### config.mk
export PLATFORM = asap7
export DESIGN_NAME = stage_decode_branch
export DESIGN_NICKNAME = d
export VERILOG_FILES = /design/src/rtl/mips_pkg.sv /design/src/rtl/branch_target.sv /design/src/rtl/stage_decode_branch.sv
export SDC_FILE = /design/constraint.sdc
export NUM_CORES = 1
export LEC_CHECK = 0
export BUFFER_PORTS_ARGS = -buffer_cell BUFx4_ASAP7_75t_R
export CORE_MARGIN = 1.2
export CORE_UTILIZATION = 58
export CORNER = BC
export DETAILED_ROUTE_END_ITERATION = 10
export HOLD_SLACK_MARGIN = 6.0
export MAX_ROUTING_LAYER = M5
export PLACE_DENSITY = 0.88
export SLEW_MARGIN = 20
export SYNTH_ARGS = -nofsm -noshare
export SYNTH_HDL_FRONTEND = slang
export SYNTH_HIERARCHICAL = 1
export SYNTH_MINIMUM_KEEP_SIZE = 0
export SYNTH_SLANG_ARGS = --single-unit
export TNS_END_PERCENT = 1
### constraint.sdc
# times in ps, capacitances in fF
create_clock -name clk -period 1060 [get_ports clk]
set_clock_uncertainty 15 [all_clocks]
set_input_delay 53 -clock clk [delete_from_list [all_inputs] [get_ports clk]]
set_output_delay 53 -clock clk [all_outputs]
set_load 0.5 [all_outputs]
### src/rtl/mips_pkg.sv
// Shared MIPS decode constants and control-transfer classification used by the decode stage.
package mips_pkg;

  typedef logic [31:0] word_t;

  localparam logic [5:0] OP_RTYPE = 6'h00;
  localparam logic [5:0] OP_J     = 6'h02;
  localparam logic [5:0] OP_JAL   = 6'h03;
  localparam logic [5:0] OP_BEQ   = 6'h04;
  localparam logic [5:0] OP_BNE   = 6'h05;
  localparam logic [5:0] FUNCT_JR = 6'h08;

  typedef enum logic [2:0] {
    CTRL_NONE,
    CTRL_BEQ,
    CTRL_BNE,
    CTRL_J,
    CTRL_JAL,
    CTRL_JR
  } ctrl_e;

  function automatic ctrl_e decode_ctrl(input word_t instr);
    ctrl_e c;
    c = CTRL_NONE;
    case (instr[31:26])
      OP_BEQ:   c = CTRL_BEQ;
      OP_BNE:   c = CTRL_BNE;
      OP_J:     c = CTRL_J;
      OP_JAL:   c = CTRL_JAL;
      OP_RTYPE: c = (instr[5:0] == FUNCT_JR) ? CTRL_JR : CTRL_NONE;
      default:  c = CTRL_NONE;
    endcase
    return c;
  endfunction

endpackage

### src/rtl/branch_target.sv
// Classifies the decode-stage instruction and computes its control-transfer target.
module branch_target
  import mips_pkg::*;
(
  input  word_t instr_i,
  input  word_t pcplus4_i,
  input  word_t rd1_i,
  output word_t target_o,
  output logic  is_ctrl_o,
  output ctrl_e ctrl_o
);

  always_comb begin
    ctrl_o    = decode_ctrl(instr_i);
    is_ctrl_o = (ctrl_o != CTRL_NONE);
    target_o  = '0;
    case (ctrl_o)
      CTRL_BEQ, CTRL_BNE: target_o = pcplus4_i + {{14{instr_i[15]}}, instr_i[15:0], 2'b00};
      CTRL_J, CTRL_JAL:   target_o = {pcplus4_i[31:28], instr_i[25:0], 2'b00};
      CTRL_JR:            target_o = rd1_i;
      default:            target_o = '0;
    endcase
  end

endmodule

### src/rtl/stage_decode_branch.sv
// Decode stage: IF/ID register, early control-transfer resolution back to fetch,
// and saturating branch/taken counters.
module stage_decode_branch
  import mips_pkg::*;
#(
  parameter int unsigned CNT_W = 16
) (
  input  logic             clk,
  input  logic             reset,
  input  word_t            instr_F,
  input  word_t            pcplus4_F,
  input  logic             stall_D,
  input  logic             flush_D,
  input  word_t            rd1_D,
  input  word_t            rd2_D,
  output word_t            instr_D,
  output word_t            pcplus4_D,
  output logic             valid_D,
  output logic [4:0]       rs_D,
  output logic [4:0]       rt_D,
  output word_t            pcbranch,
  output logic             pcsrc,
  output logic [CNT_W-1:0] branch_cnt,
  output logic [CNT_W-1:0] taken_cnt
);

  word_t            instr_q, instr_d;
  word_t            pcplus4_q, pcplus4_d;
  logic             valid_q, valid_d;
  logic [CNT_W-1:0] bcnt_q, bcnt_d;
  logic [CNT_W-1:0] tcnt_q, tcnt_d;

  word_t target;
  logic  is_ctrl;
  ctrl_e ctrl;
  logic  taken;
  logic  resolve;
  logic  cnt_en;

  branch_target u_branch_target (
    .instr_i   (instr_q),
    .pcplus4_i (pcplus4_q),
    .rd1_i     (rd1_D),
    .target_o  (target),
    .is_ctrl_o (is_ctrl),
    .ctrl_o    (ctrl)
  );

  always_comb begin
    taken = 1'b0;
    case (ctrl)
      CTRL_BEQ:                  taken = (rd1_D == rd2_D);
      CTRL_BNE:                  taken = (rd1_D != rd2_D);
      CTRL_J, CTRL_JAL, CTRL_JR: taken = 1'b1;
      default:                   taken = 1'b0;
    endcase
    resolve = valid_q & ~stall_D & taken;
    cnt_en  = valid_q & ~stall_D & ~flush_D;
  end

  always_comb begin
    instr_d   = instr_q;
    pcplus4_d = pcplus4_q;
    valid_d   = valid_q;
    // flush and squash share the bubble path; resolve is already zero under stall
    if (flush_D || resolve) begin
      instr_d   = '0;
      valid_d   = 1'b0;
      pcplus4_d = pcplus4_F;
    end else if (!stall_D) begin
      instr_d   = instr_F;
      valid_d   = 1'b1;
      pcplus4_d = pcplus4_F;
    end

    bcnt_d = bcnt_q;
    tcnt_d = tcnt_q;
    if (cnt_en && is_ctrl && (bcnt_q != '1)) bcnt_d = bcnt_q + CNT_W'(1);
    if (cnt_en && taken && (tcnt_q != '1))   tcnt_d = tcnt_q + CNT_W'(1);
  end

  always_ff @(posedge clk or negedge reset) begin
    if (!reset) begin
      instr_q   <= '0;
      pcplus4_q <= '0;
      valid_q   <= 1'b0;
      bcnt_q    <= '0;
      tcnt_q    <= '0;
    end else begin
      instr_q   <= instr_d;
      pcplus4_q <= pcplus4_d;
      valid_q   <= valid_d;
      bcnt_q    <= bcnt_d;
      tcnt_q    <= tcnt_d;
    end
  end

  assign instr_D    = instr_q;
  assign pcplus4_D  = pcplus4_q;
  assign valid_D    = valid_q;
  assign rs_D       = instr_q[25:21];
  assign rt_D       = instr_q[20:16];
  assign pcsrc      = resolve;
  assign pcbranch   = resolve ? target : '0;
  assign branch_cnt = bcnt_q;
  assign taken_cnt  = tcnt_q;

endmodule

==> flow_metrics.py, run 1 <==
metrics = {
    "placed_design": {
        "dp_cells": 1323,
        "hpwlAfterDp_um": 2670,
        "place_congestion": 0.669,
        "port_buffers": 271,
        "dp_slack_ps": 600,
    },
    "power_and_ir_drop": {
        "ir_worst_vdd_mv": 1.03,
        "p_leak_uw": 0.0975,
        "p_per_area_nw_per_um2": 2630,
    },
    "cts": {
        "cts_buffer_depth": 2,
        "clk_latency_ps": 51,
        "cts-root-buf": "BUFx4",
        "clkSinkCount": 97,
        "cts_made_buffers": 9,
        "cts_resized": 0,
        "postCtsSetupBuffers": 0,
        "path_clk_slew_ps": 24,
        "cts_tree": "done",
        "htreeDepth": 3,
    },
    "finish": {
        "final_nets": 1428,
        "final_common_cell": "BUFx4",
        "drive_gt1_share_pct": 43.4,
        "final_cell_mix": "BUFx4, INVx1, DFFASRHQNx1, TIEHIx1, AND3x1",
        "antennaDiodeCount": 0,
        "area_delta_synth_final_pct": 31.3,
        "instances_no_fill": 1403,
    },
    "worst_setup_path": {
        "cp.buffers_inverters": 2,
        "crit_family": "simple AND/OR/NAND/NOR gates",
        "end_kind": "output pin",
        "worstSetupPathType": "flop to output pin",
        "critical-path-max-stage-delay_ps": 74,
        "slowest_stage": "OA33x2",
        "path_max_fanout": 50,
        "critPathRequiredTime_ps": 992,
        "cpMostUsedCell": "OR3x1",
        "critPathArrivalTime_ps": 460,
        "reg2reg_depth": 10,
        "cp-start-kind": "flop",
        "cp_num_cells": 10,
        "cp_cell_sequence": "INVx1 > OR4x1 > OR5x1 > NOR2x1 > OR3x1 > AND2x2 > OR3x1 > OA33x2 > AND3x1 > BUFx4",
    },
    "global_route": {
        "gr-max-usage-layer": "M2",
        "gr-usage-m3_pct": 27.7,
        "use_m2_pct": 35.4,
        "grt_util_m4_pct": 4.94,
        "grt_max_degree": 98,
        "gr-total-overflow": 0,
        "grt_first_pass_wirelength_um": 5280,
        "gr-usage-all-layers_pct": 19.3,
        "grt_pass1_vias": 9599,
    },
    "floorplanning": {
        "die_w_um": 16.7,
        "die_y_um": 16.7,
        "start_util_pct": 59.4,
        "rows": 52,
        "die_area_um2": 279,
        "num_io_pins": 272,
        "core-area_um2": 199,
    },
    "run_status": {
        "status": "finished, final reports clean",
    },
    "detailed_routing": {
        "wire_per_inst_um": 2.51,
        "ant_nets": 0,
        "drcViolationCount": 0,
        "drt_iter0_drc": 290,
        "vias_per_cell": 7.68,
        "routed_wl_um": 3530,
        "drtPass1Iterations": 4,
        "vias": 10773,
    },
    "synthesis": {
        "ys_ff_latch": 97,
        "synth_comb_area_leader": "simple AND/OR/NAND/NOR gates",
        "synth_top_flop_cell": "DFFASRHQNx1",
        "avgSynthCellArea_um2": 0.130,
        "yosys.area_share.simple_pct": 21.7,
        "ys_warn_count": 33,
        "yosysUniqueCellTypes": 48,
        "synth_seq_area_share_pct": 31.0,
        "synth-xor-area-share_pct": 15.9,
        "netlist_area_um2": 119,
        "synth-compound-area-share_pct": 20.4,
        "synth_cells": 915,
        "postSynth.asyncResetShare_pct": 100,
        "synthAdderAreaFrac_pct": 1.39,
    },
    "sta": {
        "hold_violations": 0,
        "fmax_mhz": 1890,
        "finalMaxSlewViolations": 0,
        "maxSlewHeadroom_pct": 18.8,
        "tightestPinTransition_ps": 260,
        "grt_setup_unrepaired": "false",
        "fin_crit_sh_pct": 49.8,
        "period_needed_ps": 528,
        "worst_slack_ps": 532,
        "setup_viol": 0,
        "setup_tns_ps": 0,
    },
    "worst_hold_path": {
        "hold_class": "input port to async pin",
    },
    "run": {
        "max-cap-violations": 0,
    },
}
synth_stat cells (6+ instances only):
cell	number	area, µm²
AND2x2	39	3.41
AND3x1	82	7.17
AND4x1	24	2.45
AND5x1	6	0.700
AO21x1	66	5.77
AO221x1	10	1.46
AO222x2	14	2.45
AO32x1	49	5.72
AOI21x1	7	0.816
AOI22x1	8	1.17
BUFx2	57	4.16
DFFASRHQNx1	97	36.8
INVx1	146	6.39
MAJx2	11	1.44
NAND2x1	14	1.22
NOR2x1	15	1.31
NOR3x1	7	1.12
OA211x2	7	0.816
OA21x2	17	1.74
OAI21x1	10	1.17
OR2x2	14	1.22
OR3x1	34	2.97
OR4x1	23	2.35
XNOR2x1	16	2.80
XNOR2x2	58	9.30
XOR2x2	40	6.42
through the flow:
| step | hold slack [ps] | instance area [µm²] | power, µW | util, % |
|---|---|---|---|---|
| 5_1_grt | 11.7 | 156 | 421 | 78.1 |
| 3_3_place_gp | 26.8 | 149 | 319 | 74.5 |
| 4_1_cts | 12.5 | 156 | 408 | 78.0 |
| 2_1_floorplan | 21.1 | 123 | 262 | - |
| 3_5_place_dp | 27.4 | 149 | 321 | 74.5 |
| 6_report | 11.3 | 156 | 410 | 78.1 |
cell type report:
| type | count | area, µm² |
|---|---|---|
| inverters | 147 | 6.46 |
| well taps | 104 | 3.03 |
| repair buffers | 337 | 32.5 |
| clock inverters | 5 | 1.17 |
| clock buffers | 10 | 1.15 |
| flip-flops and latches | 97 | 36.8 |
| tie cells | 97 | 4.24 |
| multi-input cells | 606 | 70.3 |
| fillers | 983 | 43.8 |
cell families (layout without fill, tap and decap cells):
kind of cell,count (synthesis),count (layout)
adder cells (fa/ha/maj),12,12
AO/OA/AOI/OAI,207,207
XOR/XNOR,116,116
buffers and inverters,211,499
AND/OR/NAND/NOR,271,271
flip-flops,97,97
other,1,97
worst register-to-register path, stage delays in order (launching register included):
cell,delay (ps)
DFFASRHQNx1,42
INVx1,26
OR4x1,33
OR5x1,34
NOR2x1,74
OR3x1,36
AND2x2,19
OR3x1,11
OA33x2,74
AND5x1,51
XNOR2x2,22
timing repair:
item,4_1_cts,5_1_grt
hold buffers,64,1
endpoints found under the hold margin,64,4
endpoints found under the setup margin,0,0
registers in the layout, indices dropped and copies added, names as in the netlist:
signal and flops:
instr_D 32, branch_cnt 16, pcplus4_D 32, valid_D 1
taken_cnt 16
where the power goes:
part | internal, µW | switching (µW) | total (µW)
registers | 120 | 10.1 | 130
clock network | 31.1 | 53.7 | 84.8
logic | 106 | 88.9 | 195
total | 257 | 153 | 410
routing by layer:
| metal | vias to the layer above | wire, µm |
|---|---|---|
| M6 | 0 | 0 |
| M5 | 0 | 179 |
| M1 | 3844 | - |
| M2 | 5726 | 1190 |
| M4 | 149 | 556 |
| M7 | - | 0 |
| M3 | 1054 | 1600 |
worst paths after layout:
check / end / slack (ps) / from
setup / recovery: pcbranch[28] / 532 / instr_D[27]
max in group asynchronous: pcplus4_D[13] / 935 / reset
hold reg to reg: taken_cnt[6] / 28 / taken_cnt[6]
min in group clk: pcplus4_D[25] / 14 / pcplus4_F[25]
hold / removal: taken_cnt[5] / 11 / reset
setup reg to reg: taken_cnt[2] / 612 / instr_D[27]
(Power assumes the default switching activity.)
==> run 2: changes to the inputs <==
Settings changed: CORE_UTILIZATION 58 to 54, PLACE_DENSITY 0.88 to 0.83.
Clock period 1060 ps to 490 ps, I/O delays scaled along.
==> run 2 against run 1 <==
Routed wire length up 5.4%. Sequential share of layout area shrank 1.5 points. Worst hold slack worse by 3.4 ps. Total power up 130%. Final cell count is 10% higher. Setup slack worse by 500 ps. Utilization decreased by 0.83 points. Combinational power up 130%. Register-to-register slack worse by 520 ps. Global-route usage fell by 0.12 points. Critical path depth did not move. Critical path type unchanged.
==> flow_metrics.py, run 2 (same netlist as run 1, synthesis figures left out) <==
metrics = {
    "run_status": {
        "status": "finished, final reports clean",
    },
    "sta": {
        "period_needed_ps": 458,
        "grt_setup_unrepaired": "false",
        "tightestPinTransition_ps": 211,
        "maxSlewHeadroom_pct": 34.0,
        "fmax_mhz": 2180,
        "setup_tns_ps": 0,
        "finalMaxSlewViolations": 0,
        "timing.hold.ws_ps": 7.89,
        "fin_crit_sh_pct": 93.5,
        "hold_violations": 0,
        "setup_viol": 0,
    },
    "cts": {
        "cts-root-buf": "BUFx4",
        "htreeDepth": 3,
        "cts_made_buffers": 9,
        "path_clk_slew_ps": 27,
        "cts_tree": "done",
        "cts_resized": 0,
        "clk_latency_ps": 54,
        "cts_buffer_depth": 2,
        "clkSinkCount": 97,
        "postCtsSetupBuffers": 0,
    },
    "finish": {
        "antennaDiodeCount": 0,
        "area_delta_synth_final_pct": 40.0,
        "fin_util_pct": 77.2,
        "final_nets": 1566,
        "drive_gt1_share_pct": 48.9,
        "final_common_cell": "BUFx4",
        "final_cell_mix": "BUFx4, BUFx2, INVx1",
    },
    "floorplanning": {
        "die_w_um": 17.2,
        "die_area_um2": 296,
        "die_y_um": 17.2,
        "num_io_pins": 272,
        "core-area_um2": 215,
        "start_util_pct": 55.1,
        "rows": 54,
    },
    "global_route": {
        "grt_first_pass_wirelength_um": 5600,
        "gr-total-overflow": 0,
        "grt_max_degree": 86,
        "grt_pass1_vias": 10461,
        "gr-usage-all-layers_pct": 19.1,
    },
    "placed_design": {
        "port_buffers": 271,
        "place_congestion": 0.685,
        "hpwlAfterDp_um": 2720,
    },
    "worst_setup_path": {
        "cp_cell_sequence": "INVx1 > OR4x1 > OR5x1 > NOR2x1 > OR3x1 > AND2x2 > OR3x1 > OA33x2 > AND3x1 > BUFx4",
        "worstSetupPathType": "flop to output pin",
        "path_max_fanout": 50,
        "slowest_stage": "OA33x2",
        "cp-start-kind": "flop",
        "reg2reg_setup_slack_ps": 88,
        "reg2reg_from": "instr_D[27]",
        "critical-path-max-stage-delay_ps": 71,
        "rr_endpoint": "taken_cnt[13]",
        "crit_family": "simple AND/OR/NAND/NOR gates",
        "critPathArrivalTime_ps": 419,
        "cp.buffers_inverters": 2,
        "cpMostUsedCell": "OR3x1",
        "critPathRequiredTime_ps": 451,
        "reg2reg_depth": 10,
        "end_kind": "output pin",
    },
    "run": {
        "max-cap-violations": 0,
    },
    "detailed_routing": {
        "drcViolationCount": 0,
        "drt_iter0_drc": 305,
        "ant_nets": 0,
        "vias": 11413,
        "vias_per_cell": 7.38,
        "wire_per_inst_um": 2.40,
        "drtPass1Iterations": 4,
        "routed_wl_um": 3720,
    },
    "power_and_ir_drop": {
        "p_per_area_nw_per_um2": 5580,
        "ir_worst_vdd_mv": 2.69,
        "p_total_uw": 926,
        "p_leak_uw": 0.104,
    },
    "worst_hold_path": {
        "hold_class": "input port to flop",
        "hold_end": "pcplus4_D[21]",
        "hold_start": "pcplus4_F[21]",
        "min_delay_path_depth": 5,
    },
}
run 2: metal layers:
layer / routed length, µm / vias up / global-route usage (%)
M1: - / 4123 / -
M2: 1210 / 6102 / 32.9
M3: 1770 / 1043 / 29.1
M4: 575 / 145 / 5.86
M5: 162 / 0 / 4.18
M6: 0 / 0 / -
M7: 0 / - / -
run 2: metrics by stage:
step           setup slack, ps  cells  instance area [µm²]
4_1_cts                   41.1   1545                  166
6_report                  32.0   1546                  166
5_1_grt                   20.9   1546                  166
2_1_floorplan              138   1011                  123
3_3_place_gp               102   1331                  149
3_5_place_dp              95.8   1331                  149
run 2: repair_timing:
item | in CTS | in global routing
hold endpoints to repair | 143 | 1
hold buffers | 198 | 1
setup endpoints to repair | 0 | 0
run 2: worst register-to-register path: stages, from the launching register on:
cell and delay (ps):
DFFASRHQNx1 42, INVx1 25, OR4x1 33, OR5x1 36, NOR2x1 37, OR3x1 29
AND2x2 19, OR3x1 11, OA33x2 71, AND4x1 49, XNOR2x2 22
run 2: worst max-delay path by stage:
stage	slack, ps	startpoint	cells after the start	endpoint
finish	32	instr_D[27]	10	pcbranch[14]
global route	21	instr_D[27]	10	pcbranch[17]
CTS	41	instr_D[27]	10	pcbranch[28]
detailed placement	96	instr_D[27]	10	taken_cnt[2]
global placement	102	instr_D[27]	10	taken_cnt[2]
floorplan	138	instr_D[27]	14	taken_cnt[5]
run 2: cell type report:
cell class                      count  area [µm²]
Clock buffer                       10        1.15
Multi-Input combinational cell    606        70.3
Tie cell                           97        4.24
Fill cell                        1048        49.0
Inverter                          147        6.46
Tap cell                          108        3.15
Sequential cell                    97        36.8
Clock inverter                      6        1.27
Timing Repair Buffer              475        42.6
run 2: report_power, final:
| group | internal, µW | total, µW | leakage (µW) | switching (µW) |
|---|---|---|---|---|
| logic | 249 | 448 | 0.0915 | 200 |
| registers | 260 | 282 | 0.0110 | 21.7 |
| clock network | 70.1 | 196 | 0.00147 | 126 |
==> run 3: changes to the inputs <==
Settings changed: CORE_ASPECT_RATIO from default to 0.75.
==> run 3 against run 2 <==
Utilization rose by 0.64 points. Flip-flop and latch count did not move. Global-route usage rose by 0.93 points. Total power fell by 1.5%. Sequential power barely moved. Sequential share of layout area rose by 0.13 points. Via count rose by 1.1%. Routed wire length rose by 3.1%. Final cell count fell by 1.2%.
==> flow_metrics.py, run 3 (same netlist as run 1, synthesis figures left out) <==
metrics = {
    "sta": {
        "fmax_mhz": 2160,
        "tightestPinTransition_ps": 236,
        "setup_viol": 0,
        "grt_setup_unrepaired": "false",
        "hold_violations": 0,
        "fin_crit_sh_pct": 94.5,
        "finalMaxSlewViolations": 0,
        "period_needed_ps": 463,
        "setup_tns_ps": 0,
        "maxSlewHeadroom_pct": 26.2,
    },
    "floorplanning": {
        "die_area_um2": 297,
        "die_y_um": 15.2,
        "core-area_um2": 212,
        "rows": 46,
        "die_w_um": 19.5,
        "num_io_pins": 272,
        "start_util_pct": 55.9,
    },
    "finish": {
        "fin_area_um2": 165,
        "final_common_cell": "BUFx4",
        "final_cell_mix": "BUFx4, BUFx2, INVx1",
        "antennaDiodeCount": 0,
        "final_nets": 1565,
        "area_delta_synth_final_pct": 39.2,
        "drive_gt1_share_pct": 48.8,
    },
    "worst_hold_path": {
        "hold_class": "input port to flop",
    },
    "power_and_ir_drop": {
        "internal_power_uw": 574,
        "switchingPower_uw": 338,
        "ir_worst_vdd_mv": 1.76,
        "comb_power_share_pct": 49.4,
        "p_clk_share_pct": 19.7,
        "sw_frac_of_total_pct": 37.0,
        "p_leak_uw": 0.104,
        "p_seq_share_pct": 30.9,
        "p_per_area_nw_per_um2": 5530,
    },
    "global_route": {
        "gr-total-overflow": 0,
        "grt_max_degree": 75,
        "grt_first_pass_wirelength_um": 5750,
        "gr-usage-all-layers_pct": 20.1,
        "grt_pass1_vias": 10514,
    },
    "detailed_routing": {
        "ant_nets": 0,
        "routed_wl_um": 3830,
        "drt_iter0_drc": 336,
        "drtPass1Iterations": 4,
        "wire_per_inst_um": 2.51,
        "vias_per_cell": 7.55,
        "drcViolationCount": 0,
        "vias": 11541,
    },
    "worst_setup_path": {
        "cp-start-kind": "flop",
        "critPathArrivalTime_ps": 423,
        "slowest_stage": "OA33x2",
        "reg2reg_setup_slack_ps": 75,
        "end_kind": "output pin",
        "reg2reg_from": "instr_D[27]",
        "crit_start": "instr_D[27]",
        "cp.buffers_inverters": 2,
        "critical-path-max-stage-delay_ps": 73,
        "setup.worst_path.end": "pcbranch[28]",
        "rr_endpoint": "taken_cnt[11]",
        "cp_num_cells": 10,
        "critPathRequiredTime_ps": 451,
        "worstSetupPathType": "flop to output pin",
        "cp_cell_sequence": "INVx1 > OR4x1 > OR5x1 > NOR2x1 > OR3x1 > AND2x2 > OR3x1 > OA33x2 > AND3x1 > BUFx4",
        "reg2reg_depth": 10,
        "crit_family": "simple AND/OR/NAND/NOR gates",
        "cpMostUsedCell": "OR3x1",
        "path_max_fanout": 50,
    },
    "cts": {
        "htreeDepth": 3,
        "cts-root-buf": "BUFx4",
        "cts_buffer_depth": 2,
        "clkSinkCount": 97,
        "path_clk_slew_ps": 24,
        "cts_tree": "done",
        "cts_made_buffers": 9,
        "clk_latency_ps": 52,
        "postCtsSetupBuffers": 0,
    },
    "placed_design": {
        "hpwlAfterDp_um": 2790,
        "port_buffers": 271,
        "place_congestion": 0.700,
        "placed_area_um2": 148,
    },
    "run_status": {
        "status": "finished, final reports clean",
    },
    "run": {
        "max-cap-violations": 0,
    },
}
## run 3: changes by cell type in the layout (fill, tap and decap cells not counted), sizes merged
cell and delta:
BUF -1, CKINVDC -1
## run 3: layout make-up
type,count,area (µm²)
Clock buffer,10,1.15
Clock inverter,5,0.860
Fill cell,1044,46.9
Inverter,147,6.46
Multi-Input combinational cell,606,70.3
Sequential cell,97,36.8
Tap cell,92,2.68
Tie cell,97,4.24
Timing Repair Buffer,474,42.5
## run 3: per-stage QoR
step / hold slack (ps) / instances / setup slack [ps] / total power, µW / util, %
3_3_place_gp: 26.8 / 1314 / 94.2 / 691 / 70.1
3_5_place_dp: 27.5 / 1314 / 90.2 / 695 / 70.1
2_1_floorplan: -7.40 / 1011 / 138 / 567 / -
6_report: 8.88 / 1528 / 27.1 / 912 / 77.9
5_1_grt: 7.18 / 1528 / 21.0 / 937 / 77.9
4_1_cts: 7.72 / 1528 / 36.1 / 904 / 77.9
## run 3: worst register-to-register path, stage delays in order (launching register included)
cell and delay [ps]:
DFFASRHQNx1 42, INVx1 25, OR4x1 34, OR5x1 35, NOR2x1 41, OR3x1 29
AND2x2 19, OR3x1 11, OA33x2 73, AND4x1 56, XNOR2x2 23
## run 3: layer usage
| metal | global-route usage (%) | vias to the layer above | wire (µm) |
|---|---|---|---|
| M7 | - | - | 0 |
| M6 | - | 0 | 0 |
| M5 | 4.60 | 0 | 185 |
| M4 | 6.11 | 162 | 656 |
| M3 | 28.9 | 1215 | 1700 |
| M2 | 36.0 | 6045 | 1290 |
| M1 | - | 4119 | - |
## run 3: how the worst min path moves through the flow
stage	endpoint	start	cells past startpoint
after floorplan	branch_cnt[0]	reset	0
after global placement	taken_cnt[6]	taken_cnt[6]	1
after detailed placement	taken_cnt[4]	taken_cnt[4]	1
after CTS	pcplus4_D[18]	pcplus4_F[18]	5
after global routing	pcplus4_D[24]	pcplus4_F[24]	5
final	pcplus4_D[18]	pcplus4_F[18]	5
## run 3: power groups by stage
stage | clock network (µW) | logic [µW] | registers [µW]
global route | 186 | 467 | 284
CTS | 178 | 445 | 282
detailed placement | 0 | 406 | 289
global placement | 0 | 403 | 288
finish | 180 | 451 | 282
floorplan | 0 | 281 | 286
## run 3: repair_timing
item / CTS / global route
hold buffers: 199 / 0
gates resized for setup: 0 / 0
endpoints found under the hold margin: 131 / 0
